==> src/rtl/i2s_tx_fifo_if.sv <==
// Frame write port of the I2S transmitter: one stereo frame {left, right} per transfer.
// Handshake: a frame transfers on every in_clk edge where in_valid && in_ready;
// in_ready depends only on FIFO fullness, never on in_valid or the serial side.
interface i2s_tx_fifo_if #(
  parameter int SAMPLE_W = 16
);
  logic                  in_valid;
  logic [2*SAMPLE_W-1:0] in_data;
  logic                  in_ready;

  modport master (output in_valid, output in_data, input in_ready);
  modport slave  (input in_valid, input in_data, output in_ready);
endinterface

==> src/rtl/i2s_tx_fifo.sv <==
// Single-clock I2S / left-justified transmitter with a stereo frame FIFO; bck, lrck
// and sout are all registered and derived from in_clk through a divider.
module i2s_tx_fifo #(
  parameter int SAMPLE_W  = 16,
  parameter int SLOT_W    = 32,
  parameter int DEPTH     = 4,
  parameter int BCK_DIV   = 4,
  parameter int REQ_LEVEL = 1
) (
  input  logic                         in_clk,
  input  logic                         reset,
  input  logic                         enable,
  input  logic                         mode,
  i2s_tx_fifo_if.slave                 wr,
  output logic [$clog2(DEPTH+1)-1:0]   level,
  output logic                         audio_req,
  output logic                         underrun,
  output logic                         bck,
  output logic                         lrck,
  output logic                         sout
);

  localparam int FW         = 2 * SAMPLE_W;
  localparam int AW         = $clog2(DEPTH);
  localparam int LW         = $clog2(DEPTH + 1);
  localparam int FRAME_BITS = 2 * SLOT_W;
  localparam int BW         = $clog2(FRAME_BITS);
  localparam int CW         = $clog2(BCK_DIV);

  logic [FW-1:0]   mem [DEPTH];
  logic [AW-1:0]   rd_ptr;
  logic [AW-1:0]   wr_ptr;
  logic [CW-1:0]   div_cnt;
  logic [BW-1:0]   bit_cnt;
  logic [BW-1:0]   bit_next;
  logic [FW-1:0]   frame_q;
  logic [FW-1:0]   frame_next;
  logic            mode_q;
  logic            mode_next;
  logic [LW-1:0]   level_next;
  logic            full;
  logic            empty;
  logic            push;
  logic            pop;
  logic            rise_tick;
  logic            fall_tick;
  logic            frame_start;

  logic            right_slot;
  logic [BW-1:0]   slot_pos;
  logic [BW-1:0]   data_pos;
  logic [BW-1:0]   bit_idx;
  logic            in_sample;
  logic [SAMPLE_W-1:0] sample;
  logic [SAMPLE_W-1:0] sample_sh;
  logic            bit_val;

  assign wr.in_ready = !full;

  always_comb begin
    full        = (level == LW'(DEPTH));
    empty       = (level == '0);
    push        = wr.in_valid && !full;
    rise_tick   = enable && (div_cnt == CW'(BCK_DIV/2 - 1));
    fall_tick   = enable && (div_cnt == CW'(BCK_DIV - 1));
    bit_next    = (bit_cnt == BW'(FRAME_BITS - 1)) ? '0 : bit_cnt + 1'b1;
    frame_start = fall_tick && (bit_next == '0);
    pop         = frame_start && !empty;
    level_next  = level + LW'(push) - LW'(pop);
    frame_next  = frame_q;
    mode_next   = mode_q;
    // An empty FIFO at frame start plays a silent frame.
    if (frame_start) begin
      frame_next = empty ? '0 : mem[rd_ptr];
      mode_next  = mode;
    end
  end

  // Bit for the position the counter is about to enter; I2S delays data by one bck.
  always_comb begin
    right_slot = (bit_next >= BW'(SLOT_W));
    slot_pos   = right_slot ? (bit_next - BW'(SLOT_W)) : bit_next;
    data_pos   = slot_pos - BW'(!mode_next);
    in_sample  = (slot_pos >= BW'(!mode_next)) && (data_pos < BW'(SAMPLE_W));
    bit_idx    = BW'(SAMPLE_W - 1) - data_pos;
    sample     = right_slot ? frame_next[SAMPLE_W-1:0] : frame_next[FW-1:SAMPLE_W];
    sample_sh  = sample >> bit_idx;
    bit_val    = in_sample && sample_sh[0];
  end

  always_ff @(posedge in_clk) begin
    if (!reset && push) begin
      mem[wr_ptr] <= wr.in_data;
    end
  end

  always_ff @(posedge in_clk) begin
    if (reset) begin
      div_cnt   <= '0;
      bit_cnt   <= '0;
      bck       <= 1'b0;
      lrck      <= 1'b0;
      sout      <= 1'b0;
      audio_req <= 1'b0;
      underrun  <= 1'b0;
      level     <= '0;
      rd_ptr    <= '0;
      wr_ptr    <= '0;
      frame_q   <= '0;
      mode_q    <= 1'b0;
    end else begin
      audio_req <= frame_start && (level_next <= LW'(REQ_LEVEL));
      underrun  <= frame_start && empty;
      level     <= level_next;
      if (push) wr_ptr <= wr_ptr + 1'b1;
      if (pop)  rd_ptr <= rd_ptr + 1'b1;
      // Parking the bit counter on the last position makes the first fall a frame start.
      if (!enable) begin
        div_cnt <= '0;
        bit_cnt <= BW'(FRAME_BITS - 1);
        bck     <= 1'b0;
        lrck    <= 1'b0;
        sout    <= 1'b0;
      end else begin
        div_cnt <= fall_tick ? '0 : div_cnt + 1'b1;
        if (rise_tick) bck <= 1'b1;
        if (fall_tick) begin
          bck     <= 1'b0;
          bit_cnt <= bit_next;
          lrck    <= right_slot;
          sout    <= bit_val;
          frame_q <= frame_next;
          mode_q  <= mode_next;
        end
      end
    end
  end

endmodule

==> src/flat_wrapper.sv <==
// flat-port wrapper written by rule: the top's interface ports become plain ports
module i2s_tx_fifo_flat 
#(
  parameter int SAMPLE_W  = 16,
  parameter int SLOT_W    = 32,
  parameter int DEPTH     = 4,
  parameter int BCK_DIV   = 4,
  parameter int REQ_LEVEL = 1
)
  (in_clk, reset, enable, mode, level, audio_req, underrun, bck, lrck, sout, wr_in_valid, wr_in_data, wr_in_ready);
  i2s_tx_fifo_if #(.SAMPLE_W(SAMPLE_W)) wr_i ();
  input  logic in_clk;
  input  logic reset;
  input  logic enable;
  input  logic mode;
  output logic [$clog2(DEPTH+1)-1:0] level;
  output logic audio_req;
  output logic underrun;
  output logic bck;
  output logic lrck;
  output logic sout;
  input wire logic [$bits(wr_i.in_valid)-1:0] wr_in_valid;
  input wire logic [$bits(wr_i.in_data)-1:0] wr_in_data;
  output wire logic [$bits(wr_i.in_ready)-1:0] wr_in_ready;
  assign wr_i.in_valid = wr_in_valid;
  assign wr_i.in_data = wr_in_data;
  assign wr_in_ready = wr_i.in_ready;
  i2s_tx_fifo #(.SAMPLE_W(SAMPLE_W), .SLOT_W(SLOT_W), .DEPTH(DEPTH), .BCK_DIV(BCK_DIV), .REQ_LEVEL(REQ_LEVEL)) u_core (.in_clk(in_clk), .reset(reset), .enable(enable), .mode(mode), .wr(wr_i), .level(level), .audio_req(audio_req), .underrun(underrun), .bck(bck), .lrck(lrck), .sout(sout));
endmodule
==> config.mk <==
export PLATFORM = ihp-sg13g2
export DESIGN_NAME = i2s_tx_fifo_flat
export DESIGN_NICKNAME = d
export VERILOG_FILES = /design/src/rtl/i2s_tx_fifo_if.sv /design/src/rtl/i2s_tx_fifo.sv /design/src/flat_wrapper.sv
export SDC_FILE = /design/constraint.sdc
export NUM_CORES = 1
export LEC_CHECK = 0
export BUFFER_PORTS_ARGS = -buffer_cell sg13g2_buf_2
export CORE_MARGIN = 20
export CORE_UTILIZATION = 30
export DETAILED_ROUTE_END_ITERATION = 8
export SLEW_MARGIN = 20
export SYNTH_ARGS = -nofsm -noshare
export SYNTH_HDL_FRONTEND = slang
export SYNTH_SLANG_ARGS = --single-unit
export TNS_END_PERCENT = 5
==> constraint.sdc <==
create_clock -name in_clk -period 2 [get_ports in_clk]
set_input_delay 0.4 -clock in_clk [delete_from_list [all_inputs] [get_ports in_clk]]
set_output_delay 0.4 -clock in_clk [all_outputs]
set_load 0.01 [all_outputs]
## Word level (Yosys, flattened, before mapping)

Memory sizes are Yosys's and may differ from the RTL's. A register that Yosys moved wholly into a read port is not among the register bits.
Index checks and enable logic that the tools add are counted.

| storage, ports and cells | value |
|---|---|
| output and inout port bits | 9 |
| RAM bits | 128 |
| register bits after elaboration | 53 |
| word-level logic and storage cells | 64 |
| memories kept | 1 |

Memories:

| name | depth | bits a word | rd ports | clocked after memory_dff | write ports | RTL line | RTL |
|---|---|---|---|---|---|---|---|
| u_core.mem | 4 | 32 | 1 | 1 | 1 | i2s_tx_fifo.sv:30 | `logic [FW-1:0] mem [DEPTH];` |

| operators by class | value |
|---|---|
| multiplexer cells | 12 |
| reductions and logical operators | 19 |
| add/sub/neg operators | 9 |
| bitwise operators | 1 |
| shift-type cells | 1 |
| order comparisons | 4 |
| equal/unequal tests | 5 |

Operators by type and width:

| operator | count |
|---|---|
| $mux W32 | 2 |
| $mux W6 | 4 |
| $mux W16 | 1 |
| $shr A16 B6 Y1 | 1 |
| $logic_and A1 B1 Y1 | 10 |
| $add A2 B1 Y2 const B | 3 |
| $add A6 B1 Y6 const B | 1 |
| $eq A6 B6 Y1 const B | 1 |
| $ge A6 B1 Y1 | 1 |
| $ge A6 B6 Y1 const B | 1 |
| $logic_not A6 Y1 | 1 |
| $lt A6 B5 Y1 const B | 1 |
| $sub A4 B6 Y6 const A | 1 |
| $sub A6 B1 Y6 | 1 |
| $sub A6 B6 Y6 const B | 1 |
| $logic_not A1 Y1 | 4 |
| $mux W2 | 2 |
| $add A3 B1 Y3 | 1 |
| $eq A3 B3 Y1 const B | 1 |
| $le A3 B1 Y1 const B | 1 |
| $logic_not A3 Y1 | 1 |
| $mux W1 | 3 |
| $reduce_or A3 Y1 | 1 |
| $sub A3 B1 Y3 | 1 |
| 6 further kinds | 6 |

## Logic depth before layout (Yosys ltp)

Gate-level depths: netlist of run 1.

| depth | value |
|---|---|
| depth after elaboration | 10 |
| depth in mapped cells | 13 |
| mapped depth without buffers | 9 |

## Least setup slack after synthesis of run 1

Ideal clock, no wire load.

| timing | value |
|---|---|
| path type | input -> register |
| start point | input enable |
| end point | register u_core.sout |
| arrival time | 1.899 ns |
| path slack | -0.027 ns |
| buffers on the path | 2 |
| required time | 1.873 ns |
| stages | 11 |
| cell sequence | buf_8 and4_1 nand3_1 buf_4 mux2_2 nand3_1 xnor2_1 mux4_1 a22oi_1 nand4_1 o21ai_1 |

| on the way | value |
|---|---|
| longest elaborated chain between the ends | 8 |
| elaborated cells on any way between the ends | 15 |

Ends and longest elaborated chain:

| what | RTL line | RTL |
|---|---|---|
| from (decl) | flat_wrapper.sv:14 | `input logic enable;` |
| $logic_and A1 B1 Y1 | i2s_tx_fifo.sv:65 | `fall_tick = enable && (div_cnt == CW'(BCK_DIV - 1));` |
| $logic_and A1 B1 Y1 | i2s_tx_fifo.sv:67 | `frame_start = fall_tick && (bit_next == '0);` |
| $mux W1 | i2s_tx_fifo.sv:73 | `if (frame_start) begin` |
| $logic_not A1 Y1 | i2s_tx_fifo.sv:83, i2s_tx_fifo.sv:84 |  |
| $sub A6 B1 Y6 | i2s_tx_fifo.sv:83 | `data_pos = slot_pos - BW'(!mode_next);` |
| $sub A4 B6 Y6 / $lt A6 B5 Y1 (equally long branches) | i2s_tx_fifo.sv:85, i2s_tx_fifo.sv:84 |  |
| $shr A16 B6 Y1 / $logic_and A1 B1 Y1 (equally long branches) | i2s_tx_fifo.sv:87, i2s_tx_fifo.sv:84 |  |
| $logic_and A1 B1 Y1 | i2s_tx_fifo.sv:88 | `bit_val = in_sample && sample_sh[0];` |
| to (signal assigned) | i2s_tx_fifo.sv:131 | `sout <= bit_val;` |
| to (decl) | i2s_tx_fifo.sv:20 | `output logic sout` |

Several ways; a longest one is shown, not always the timed one.
A chain may end at the register's enable or synchronous reset.

## Worst setup path in the final report of run 1

| timing | value |
|---|---|
| start point | register u_core.bit_cnt[0] |
| end point | register u_core.sout |

| on the way | value |
|---|---|
| longest elaborated chain between the ends | 10 |
| elaborated cells on any way between the ends | 19 |

Ends and longest elaborated chain:

| what | RTL line | RTL |
|---|---|---|
| from (decl) | i2s_tx_fifo.sv:34 | `logic [BW-1:0] bit_cnt;` |
| from (signal assigned) | i2s_tx_fifo.sv:120 | `bit_cnt <= BW'(FRAME_BITS - 1);` |
| from (signal assigned) | i2s_tx_fifo.sv:129 | `bit_cnt <= bit_next;` |
| $add A6 B1 Y6 / $eq A6 B6 Y1 (equally long branches) | i2s_tx_fifo.sv:66 | `bit_next = (bit_cnt == BW'(FRAME_BITS - 1)) ? '0 : bit_cnt + 1'b1;` |
| $mux W6 * | i2s_tx_fifo.sv:66 |  |
| branches (longest 7 deep; another with $sub A6 B6 Y6) | n/a |  |
| $logic_and A1 B1 Y1 * | i2s_tx_fifo.sv:88 |  |

Every way passes the cells marked *.

==> results of run 1 <==
## layout by cell type, fill, tap and decap left out, types with 4 or more instances in the layout
cell type / Yosys / final
dfrbpq_1: 183 / 183
xor2_1: 11 / 11
nand2_1: 12 / 12
buf_1: 25 / 74
buf_2: 15 / 55
mux2_1: 137 / 137
nor4_1: 8 / 8
nor2b_1: 11 / 11
buf_8: 6 / 40
nand3_1: 7 / 7
and2_1: 6 / 6
buf_16: 0 / 16
o21ai_1: 4 / 4
a21oi_1: 12 / 12
a22oi_1: 34 / 34
mux4_1: 36 / 36
tiehi: 1 / 183
nor3_1: 12 / 12
inv_1: 6 / 15
nor2_1: 52 / 52
xnor2_1: 11 / 11
## synth_stat cells (8+ instances only)
master    instances  share of area, %
dfrbpq_1        183                59
mux2_1          137                16
nor2_1           52               2.5
mux4_1           36               9.0
a22oi_1          34               2.4
buf_1            25               1.2
buf_2            15              0.89
a21oi_1          12              0.71
nand2_1          12              0.57
nor3_1           12              0.71
nor2b_1          11              0.65
xnor2_1          11               1.0
xor2_1           11               1.0
nor4_1            8              0.57
## state kept, by name, summed over array words and instances (netlist names), named ones only
name / flops
u_core.mem: 128
u_core.wr_ptr: 2
u_core.bck: 1
u_core.frame_q: 32
u_core.mode_q: 1
u_core.bit_cnt: 6
u_core.lrck: 1
u_core.rd_ptr: 2
u_core.underrun: 1
u_core.audio_req: 1
u_core.sout: 1
u_core.div_cnt: 2
u_core.level: 3
## final timing paths
path | startpoint | end | slack [ns]
worst max-delay path | u_core.bit_cnt[0] | u_core.sout | 0.16
worst min-delay path | wr_in_data[2] | u_core.mem[3][2] | 0.24
worst max register to register | u_core.bit_cnt[0] | u_core.sout | 0.16
worst min register to register | u_core.lrck | u_core.lrck | 0.30
## layer usage
| layer | part of all wire (%) | global-route usage (%) |
|---|---|---|
| Metal2 | 52 | 12.6 |
| Metal3 | 46 | 8.74 |
| Metal4 | 2.1 | 0 |
| Metal5 | 0 | 0 |
## power by group through the flow
stage,clock (uW),sequential (uW),combinational [uW]
after floorplan,0,6170,698
after global placement,0,6260,850
after detailed placement,0,6280,869
after CTS,3610,6240,880
after global routing,3780,6290,963
final,3560,6230,874
## through the flow
step | setup TNS, ns | util, % | setup slack, ns | instances | hold slack (ns)
2_1_floorplan | 0 | - | 0.00390 | 791 | 0.286
3_3_place_gp | 0 | 34.6 | 0.0436 | 882 | 0.296
3_5_place_dp | -0.0243 | 34.6 | -0.0243 | 882 | 0.299
4_1_cts | 0 | 37.7 | 0.141 | 940 | 0.206
5_1_grt | 0 | 37.7 | 0.0270 | 940 | 0.198
6_report | 0 | 37.7 | 0.163 | 940 | 0.241
## worst register-to-register path, stage delays in order (launching register included)
cell	delay (ns)
dfrbpq_1	0.24
and3_2	0.19
nand3_1	0.15
mux2_2	0.20
nand3_1	0.12
xnor2_1	0.15
buf_8	0.13
mux4_1	0.22
a22oi_1	0.07
nand4_1	0.11
o21ai_1	0.12
## cell type report
type	instances	area, um2
clock buffer	49	1500
multi-input combinational	371	5800
clock inverter	9	49.0
timing repair buffer	139	1240
fill	3041	31300
inverter	6	32.7
sequential	183	8960
tie	183	1330
## kinds of logic after synthesis
kind of cell | count (synthesis)
xor gates and xnor gates | 22
muxes | 174
AOI/OAI and AO/OA | 54
and+or+nand+nor | 121
DFF | 183
buffers and inverters | 54
other | 1
==> qor_table.md, run 1 <==
| Parameter | Value |
| --- | --- |
| Post-place instance area | 17400 um2 |
| Number of design rule violations left after detail routing | 0 |
| Sequential power share | 58.4% |
| Largest fanout of any net on the critical path | 6 |
| DRT Metal2 WL | 14000 um |
| Metal4 Routed Length | 558 um |
| Synthesis warning total | 1 |
| Hold Path Class | primary input to register |
| Port Buffers | 45 |
| Worst stage delay on the critical path | 0.24 ns |
| Post-CTS Setup Bufs | 0 |
| Via count | 5307 |
| Main combinational cell family by area after synthesis | multiplexers |
| Die Wd | 266 um |
| Failing checks | max-fanout violations |
| Inserted Clock Buffers | 49 |
| Areal power density over the cells | 563 nW/um2 |
| Worst-path cell chain | and3_2 > nand3_1 > mux2_2 > nand3_1 > xnor2_1 > buf_8 > mux4_1 > a22oi_1 > nand4_1 > o21ai_1 |
| Maximum number of pins on one net before global-route repair | 17 |
| Vertical die dimension | 266 um |
| Switching fraction of total power | 16.3% |
| Clock latency reported for the late side of the worst-skew pair | 0.37 ns |
| Post-detailed-route wirelength per cell | 28.6 um |
| Library cell used as clock root buffer | buf_8 |
| Standard cell with the maximum stage delay on the critical path | dfrbpq_1 |
| Post-layout net count | 970 |
| Number of stages on the worst setup path | 10 |
| Pins over their fanout limit | 1 |
| Internal power | 8920 uW |
| Primary flip-flop cell chosen by synthesis mapping | dfrbpq_1 |
| Unique cell type count in the Yosys netlist | 32 |
| PnR Total Power | 10700 uW |
| Final count of pins violating max slew | 0 |
| Total overflow reported by the global router | 0 |
| Cell repeated most along the worst path | nand3_1 |
| Post-route fraction of the period consumed by the critical path | 91.9% |
| Finished Cell Area | 18900 um2 |
| Worst-case clock buffer depth | 3 |
| Endpoint kind of the worst setup timing path | register |
| Switching power summed over all nets | 1740 uW |
| Count of mapped cells out of synthesis | 609 |
| Netlist Area Pre-Place | 15300 um2 |
| Number of design-rule violations left by the first detailed-router iteration | 251 |
| Clock Skew | 0.00455 ns |
| Arrival time of data at the critical path endpoint | 2.07 ns |
| Number of vias per cell | 5.65 |
| Global-route wire length before repair | 41900 um |
| Measured slew at the worst slew-check pin | 0.379 ns |
| Combinational power share | 8.2% |
| 1st-pass router iterations | 4 |
| Worst hold stages | 2 |
| HPWL reported at the end of detailed placement | 20300 um |
| Minimum clock period | 1.84 ns |
| Relative slew slack | 84.9% |
| Result of the run | finished, violations left |
| Core region area | 50200 um2 |
| Max Cap Viol | 0 |
| Leakage Power | 2.08 uW |
| Routed wire length on Metal3 | 12300 um |
| Simple-gate portion of the synthesized area | 6.74% |
| Fin. Hold Viols | 0 |
| Gate family responsible for the most delay along the worst path | simple AND/OR/NAND/NOR gates |
| Tap Cells | 0 |
| Hold buffers post-CTS | 0 |
| Required time worst endpoint | 2.24 ns |
| Worst path buffer plus inverter count | 1 |
| Number of cells traversed by the worst register-to-register path | 10 |
| Routability-driven placement congestion ratio | 0.474 |
| Fraction of the mapped netlist area in compound gates | 3.72% |
| Register bit count reported by yosys | 183 |
| Syn-to-layout area delta | 23.7% |
| Post-CTS clock slew at the launch and capture registers of the worst setup and hold paths | 0.03 ns |
| Critical path startpoint category | register |
| Number of instances resized during post-cts repair | 0 |
| Placement Rows | 59 |
| Synth Area per Inst | 25.1 um2 |
| Fraction of the yosys area taken by sequential cells | 58.6% |
| Final antenna-violating net count | 0 |
| IR drop worst, VDD | 3750 uV |
| Total wirelength of the detailed-routed design | 26900 um |
| Maximum clock rate | 0.544 GHz |
| GRT Overall Usage | 5.25% |
| Fraction of layout cells with a size suffix above 1 | 12.3% |
| Number of failing setup endpoints in the final timing report | 0 |
| Die area | 70600 um2 |
| Antenna fix cells | 0 |
| Top Ports | 46 |
| CTS tree | built |
| Vias in the first global route | 5978 |
| Effective utilization at floorplan | 30.5% |
| Clock tree sinks | 183 |
| Xor and xnor area share after synthesis | 2.09% |
| CTS HTree Levels | 5 |
| Path type of the worst setup path | register to register |
| RSZ-0062 raised after global routing | no |
| Number of antenna violations at the first check in global routing | 0 |
| Proportion of synthesized area in mux cells | 25.4% |
| Share of power burned in the clock network | 33.4% |
Note: power is estimated with default switching activity, not from simulation.
==> run 2: changes to the inputs <==
--- a/config.mk
+++ b/config.mk
@@ -9,6 +9,7 @@
 export CORE_MARGIN = 20
 export CORE_UTILIZATION = 30
 export DETAILED_ROUTE_END_ITERATION = 8
+export RECOVER_POWER = 50
 export SLEW_MARGIN = 20
 export SYNTH_ARGS = -nofsm -noshare
 export SYNTH_HDL_FRONTEND = slang
==> qor_table.md, run 2 (synthesis results as in run 1) <==
| Parameter | Value | Change |
| --- | --- | --- |
| Max Cap Viol | 0 | unchanged |
| Post-layout net count | 970 | unchanged |
| GRT Overall Usage | 5.25% | unchanged |
| Required time worst endpoint | 2.24 ns | about the same |
| IR drop worst, VDD | 3850 uV | +2.7% |
| Critical path startpoint category | register |  |
| Library cell used as clock root buffer | buf_8 |  |
| Die area | 70600 um2 | unchanged |
| Post-layout util | 37.6% | -0.061 points |
| Largest register FFs | 128 | unchanged |
| Placement Rows | 59 | unchanged |
| CTS HTree Levels | 5 | unchanged |
| Post-detailed-route wirelength per cell | 28.6 um | about the same |
| Clock tree sinks | 183 | unchanged |
| Highest-count cells in the layout ignoring fill and taps | dfrbpq_1, tiehi, mux2_1, buf_1, nor2_1 |  |
| Inserted Clock Buffers | 49 | unchanged |
| Worst stage delay on the critical path | 0.42 ns | +0.18 ns |
| Final antenna-violating net count | 0 | unchanged |
| Fin. Hold Viols | 0 | unchanged |
| Standard cell with the maximum stage delay on the critical path | dfrbpq_1 |  |
| Worst path buffer plus inverter count | 3 | +2 |
| Via count | 5306 | -0.019% |
| CTS tree | built |  |
| Gate family responsible for the most delay along the worst path | buffers and inverters |  |
| Failing checks | max-fanout violations |  |
| Number of vias per cell | 5.64 | about the same |
| Number of instances resized during post-cts repair | 0 | unchanged |
| Minimum clock period | 1.85 ns | +0.00783 ns |
| Syn-to-layout area delta | 23.5% |  |
| HPWL reported at the end of detailed placement | 20300 um | unchanged |
| Antenna fix cells | 0 | unchanged |
| Endpoint kind of the worst setup timing path | register |  |
| Number of design rule violations left after detail routing | 0 | unchanged |
| Fraction of layout cells with a size suffix above 1 | 10.9% | -1.5 points |
| PnR Total Power | 10700 uW | about the same |
| Hold buffers post-CTS | 0 | unchanged |
| Leakage Power | 2.08 uW | about the same |
| Post-CTS Setup Bufs | 0 | unchanged |
| Number of cells traversed by the worst register-to-register path | 9 | -1 |
| Number of stages on the worst setup path | 9 | -1 |
| Arrival time of data at the critical path endpoint | 2.08 ns | about the same |
| Multi-input gate area in the final layout | 5800 um2 | unchanged |
| Hold Path Class | primary input to register |  |
| RSZ-0062 raised after global routing | no |  |
| Total overflow reported by the global router | 0 | unchanged |
| Global-route wire length before repair | 41900 um | unchanged |
| Maximum clock rate | 0.542 GHz | -0.42% |
| Worst hold stages | 2 | unchanged |
| Maximum number of pins on one net before global-route repair | 17 | unchanged |
| Pins over their fanout limit | 1 | unchanged |
| Areal power density over the cells | 564 nW/um2 | +0.16% |
| Path type of the worst setup path | register to register |  |
| Clock latency reported for the late side of the worst-skew pair | 0.37 ns | about the same |
| 1st-pass router iterations | 4 | unchanged |
| Register containing the most flip-flops in the final layout | u_core.mem |  |
| Worst-case clock buffer depth | 3 | unchanged |
| Measured slew at the worst slew-check pin | 0.379 ns | +0.0000734 ns |
| Total wirelength of the detailed-routed design | 26900 um | about the same |
| Clock Skew | 0.00448 ns | -0.0000673 ns |
| Die Wd | 266 um | unchanged |
| Final count of pins violating max slew | 0 | unchanged |
| Top Ports | 46 | unchanged |
| Routability-driven placement congestion ratio | 0.474 | unchanged |
| Post-route fraction of the period consumed by the critical path | 92.3% | +0.39 points |
| Number of failing setup endpoints in the final timing report | 0 | unchanged |
| Worst-path cell chain | buf_1 > buf_8 > buf_1 > mux4_1 > a22oi_1 > mux4_1 > nand2_1 > nand4_1 > o21ai_1 |  |
| Result of the run | finished, violations left |  |
| Port Buffers | 45 | unchanged |
| Post-CTS clock slew at the launch and capture registers of the worst setup and hold paths | 0.03 ns | about the same |
| Effective utilization at floorplan | 30.5% | unchanged |
| Number of design-rule violations left by the first detailed-router iteration | 231 | -8.0% |
| Relative slew slack | 84.9% | about the same |
| Tap Cells | 0 | unchanged |
| Number of antenna violations at the first check in global routing | 0 | unchanged |
| Largest regs | u_core.mem (128), u_core.frame_q (32), u_core.bit_cnt (6) |  |
| Core region area | 50200 um2 | unchanged |
| Vias in the first global route | 5978 | unchanged |
| Largest fanout of any net on the critical path | 8 | +2 |
| Vertical die dimension | 266 um | unchanged |
| Sequential cell area | 8960 um2 | unchanged |
| Fillers | 3046 | +0.16% |
==> run 2: layer usage <==
layer   GRT usage (%)  up-vias  wire length (um)
Metal3           8.74       49             12300
Metal1              -     2879                 -
Metal5              0        -                 0
Metal4              0        0               451
Metal2           12.6     2378             14100
==> run 2: area by class of cell <==
| class | count | share of cell area (%) |
|---|---|---|
| flip-flops and latches | 183 | 47.5 |
| multi-input cells | 371 | 30.7 |
| clock buffers | 49 | 7.96 |
| tie cells | 183 | 7.03 |
| repair buffers | 139 | 6.43 |
| clock inverters | 9 | 0.259 |
| inverters | 6 | 0.173 |
==> run 2: worst register-to-register path, stage by stage, from the launching register on <==
cell	delay (ns)
dfrbpq_1	0.42
buf_1	0.18
buf_8	0.12
buf_1	0.18
mux4_1	0.21
a22oi_1	0.10
mux4_1	0.22
nand2_1	0.04
nand4_1	0.12
o21ai_1	0.12
==> run 2: per-stage QoR <==
stage / hold WS (ns) / std cells / cell area [um2] / setup TNS, ns / setup slack [ns]
global route: 0.198 / 940 / 18900 / 0 / 0.0270
CTS: 0.206 / 940 / 18900 / 0 / 0.141
finish: 0.241 / 940 / 18900 / 0 / 0.155
floorplan: 0.286 / 791 / 16600 / 0 / 0.00390
detailed placement: 0.299 / 882 / 17400 / -0.0243 / -0.0243
global placement: 0.296 / 882 / 17400 / 0 / 0.0436
==> run 2: path summary, 6_finish.rpt <==
path                                     from                to  slack, ns
worst max-delay path                 register       u_core.sout       0.15
worst min-delay path            wr_in_data[2]  u_core.mem[3][2]       0.24
worst max register to register       register       u_core.sout       0.15
worst min register to register    u_core.lrck       u_core.lrck       0.30
==> run 2: where the power goes <==
part | total (uW) | switching, uW | internal (uW)
logic | 874 | 312 | 561
clock network | 3560 | 1170 | 2390
registers | 6230 | 256 | 5970
==> run 3: changes to the inputs <==
--- a/config.mk
+++ b/config.mk
@@ -5,8 +5,9 @@
 export SDC_FILE = /design/constraint.sdc
 export NUM_CORES = 1
 export LEC_CHECK = 0
+export ABC_AREA = 0
 export BUFFER_PORTS_ARGS = -buffer_cell sg13g2_buf_2
-export CORE_MARGIN = 20
+export CORE_MARGIN = 25
 export CORE_UTILIZATION = 30
 export DETAILED_ROUTE_END_ITERATION = 8
 export RECOVER_POWER = 50
==> constraint.sdc (replaced) <==
create_clock -name in_clk -period 1.9 [get_ports in_clk]
set_input_delay 0.38 -clock in_clk [delete_from_list [all_inputs] [get_ports in_clk]]
set_output_delay 0.38 -clock in_clk [all_outputs]
set_load 0.01 [all_outputs]
==> qor_table.md, run 3 (synthesis results as in run 1) <==
| Parameter | Value | Change |
| --- | --- | --- |
| Result of the run | finished, violations left |  |
| Failing checks | max-fanout violations |  |
| Via count | 5378 | +1.4% |
| Number of failing setup endpoints in the final timing report | 0 | unchanged |
| Sum of negative setup slack | 0 ns | unchanged |
| Areal power density over the cells | 587 nW/um2 | +4.0% |
| HPWL reported at the end of detailed placement | 20000 um | -1.2% |
| Vertical die dimension | 276 um | +3.8% |
| Clock tree sinks | 183 | unchanged |
| Routability-driven placement congestion ratio | 0.482 | +1.6% |
| Fraction of layout cells with a size suffix above 1 | 11.4% | +0.56 points |
| Number of antenna violations at the first check in global routing | 0 | unchanged |
| Fin. Hold Viols | 0 | unchanged |
| Cell repeated most along the worst path | nand3_1 |  |
| Leakage Power | 2.06 uW | -0.80% |
| Total overflow reported by the global router | 0 | unchanged |
| Vias in the first global route | 5853 | -2.1% |
| Worst stage delay on the critical path | 0.22 ns | -0.20 ns |
| Standard cell with the maximum stage delay on the critical path | mux4_1 |  |
| Clock Skew | 0.00380 ns | -0.000682 ns |
| Number of design rule violations left after detail routing | 0 | unchanged |
| Core region area | 50200 um2 | unchanged |
| Final antenna-violating net count | 0 | unchanged |
| Path type of the worst setup path | register to register |  |
| Effective utilization at floorplan | 30.5% | unchanged |
| Worst-path cell chain | and4_1 > nand3_1 > mux2_2 > nand3_1 > xnor2_1 > buf_8 > mux4_1 > a22oi_1 > nand4_1 > o21ai_1 |  |
| 1st-pass router iterations | 5 | +1 |
| Inserted Clock Buffers | 49 | unchanged |
| Largest register FFs | 128 | unchanged |
| Arrival time of data at the critical path endpoint | 2.01 ns | -0.07 ns |
| Required time worst endpoint | 2.14 ns | -0.10 ns |
| Relative slew slack | 86.6% | +1.7 points |
| Post-route fraction of the period consumed by the critical path | 93.2% | +0.91 points |
| Max Cap Viol | 0 | unchanged |
| Post-detailed-route wirelength per cell | 27.6 um | -3.3% |
| Finished Cell Area | 19100 um2 | +1.1% |
| Largest fanout of any net on the critical path | 6 | -2 |
| Syn-to-layout area delta | 24.9% |  |
| Die area | 76000 um2 | +7.7% |
| Placement Rows | 59 | unchanged |
| Critical path startpoint category | register |  |
| CTS HTree Levels | 5 | unchanged |
| Number of vias per cell | 5.58 | -1.2% |
| Antenna fix cells | 0 | unchanged |
| Measured slew at the worst slew-check pin | 0.337 ns | -0.0427 ns |
| Worst-case clock buffer depth | 3 | unchanged |
| IR drop worst, VDD | 6990 uV | +82% |
| Global-route wire length before repair | 40900 um | -2.3% |
| CTS tree | built |  |
| Register containing the most flip-flops in the final layout | u_core.mem |  |
| Library cell used as clock root buffer | buf_8 |  |
| Metal4 track utilization from global routing | 0% | unchanged |
| Number of design-rule violations left by the first detailed-router iteration | 190 | -18% |
| Die Wd | 276 um | +3.8% |
| Pins over their fanout limit | 1 | unchanged |
| Metal2 track utilization from global routing | 11.1% | -1.6 points |
| Global-route layer with the greatest usage | Metal2 |  |
| Final count of pins violating max slew | 0 | unchanged |
| Most frequent standard cell in the layout excluding fill and tap cells | tiehi |  |
| Tap Cells | 0 | unchanged |
| Total wirelength of the detailed-routed design | 26600 um | -0.82% |
| Endpoint kind of the worst setup timing path | register |  |
| Maximum number of pins on one net before global-route repair | 17 | unchanged |
| RSZ-0062 raised after global routing | no |  |
| Post-placement cell count | 902 | +2.3% |
| Metal3 track utilization from global routing | 7.88% | -0.87 points |
| Gate family responsible for the most delay along the worst path | simple AND/OR/NAND/NOR gates |  |
| Hold Path Class | primary input to register |  |
| PnR Total Power | 11200 uW | +5.1% |
| Worst path buffer plus inverter count | 1 | -2 |
| Highest-count cells in the layout ignoring fill and taps | tiehi, dfrbpq_1, mux2_1, buf_1, nor2_1 |  |
| Minimum clock period | 1.77 ns | -0.0749 ns |
| Top Ports | 46 | unchanged |
| Post-layout net count | 994 | +2.5% |
| Port Buffers | 45 | unchanged |
| GRT Overall Usage | 4.66% | -0.59 points |
| Maximum clock rate | 0.565 GHz | +4.2% |
| Largest regs | u_core.mem (128), u_core.frame_q (32), u_core.bit_cnt (6) |  |
| Post-place instance area | 17600 um2 | +1.1% |
| Final-layout worst hold slack | 0.223 ns | -0.0189 ns |
| Post-CTS clock slew at the launch and capture registers of the worst setup and hold paths | 0.03 ns | about the same |
| Clock latency reported for the late side of the worst-skew pair | 0.37 ns | about the same |
| Final cell count without fillers | 964 | +2.6% |
==> run 3: area by class of cell <==
class,count,area [um2]
fill,3071,31100
sequential,183,8970
multi-input combinational,371,5800
clock buffer,49,1500
timing repair buffer,163,1420
tie,183,1330
clock inverter,9,49.0
inverter,6,32.7
==> run 3: per-layer routing <==
layer | wire length (um) | vias to the layer above
Metal1 | - | 2922
Metal2 | 14000 | 2400
Metal3 | 12300 | 56
Metal4 | 311 | 0
Metal5 | 0 | -
==> run 3: report_power, final <==
group          total, uW  internal (uW)  switching (uW)
sequential          6550           6290             264
combinational        919            596             323
clock               3740           2510            1220
==> run 3: worst paths after layout <==
path	start	cells after the start	slack, ns	end
worst max register to register	u_core.bit_cnt[5]	10	0.13	u_core.sout
worst min-delay path	wr_in_data[10]	2	0.22	u_core.mem[0][10]
worst max-delay path	u_core.bit_cnt[5]	10	0.13	u_core.sout
worst min register to register	u_core.lrck	2	0.31	u_core.lrck
==> run 3: worst register-to-register path: cells and delay by family, from the launching register on <==
kind | cells | stage delay, ns
AOI/OAI and AO/OA | 2 | 0.19
xor gates and xnor gates | 1 | 0.15
buffers and inverters | 1 | 0.12
DFF | 1 | 0.19
muxes | 2 | 0.41
and+or+nand+nor | 4 | 0.59
==> run 3: what timing repair did <==
| action | 4_1_cts | 5_1_grt |
|---|---|---|
| hold buffers | 0 | 0 |
| setup buffers | 0 | 4 |
| resized for setup | 0 | 5 |
| setup endpoints to repair | 0 | 1 |
==> run 3: per-stage QoR <==
step	util [%]	worst slack, ns
final	38.0	0.130
after floorplan	-	-0.0682
after global routing	38.0	0.00186
after CTS	38.1	0.0812
after global placement	35.0	-0.0993
after detailed placement	35.0	-0.100
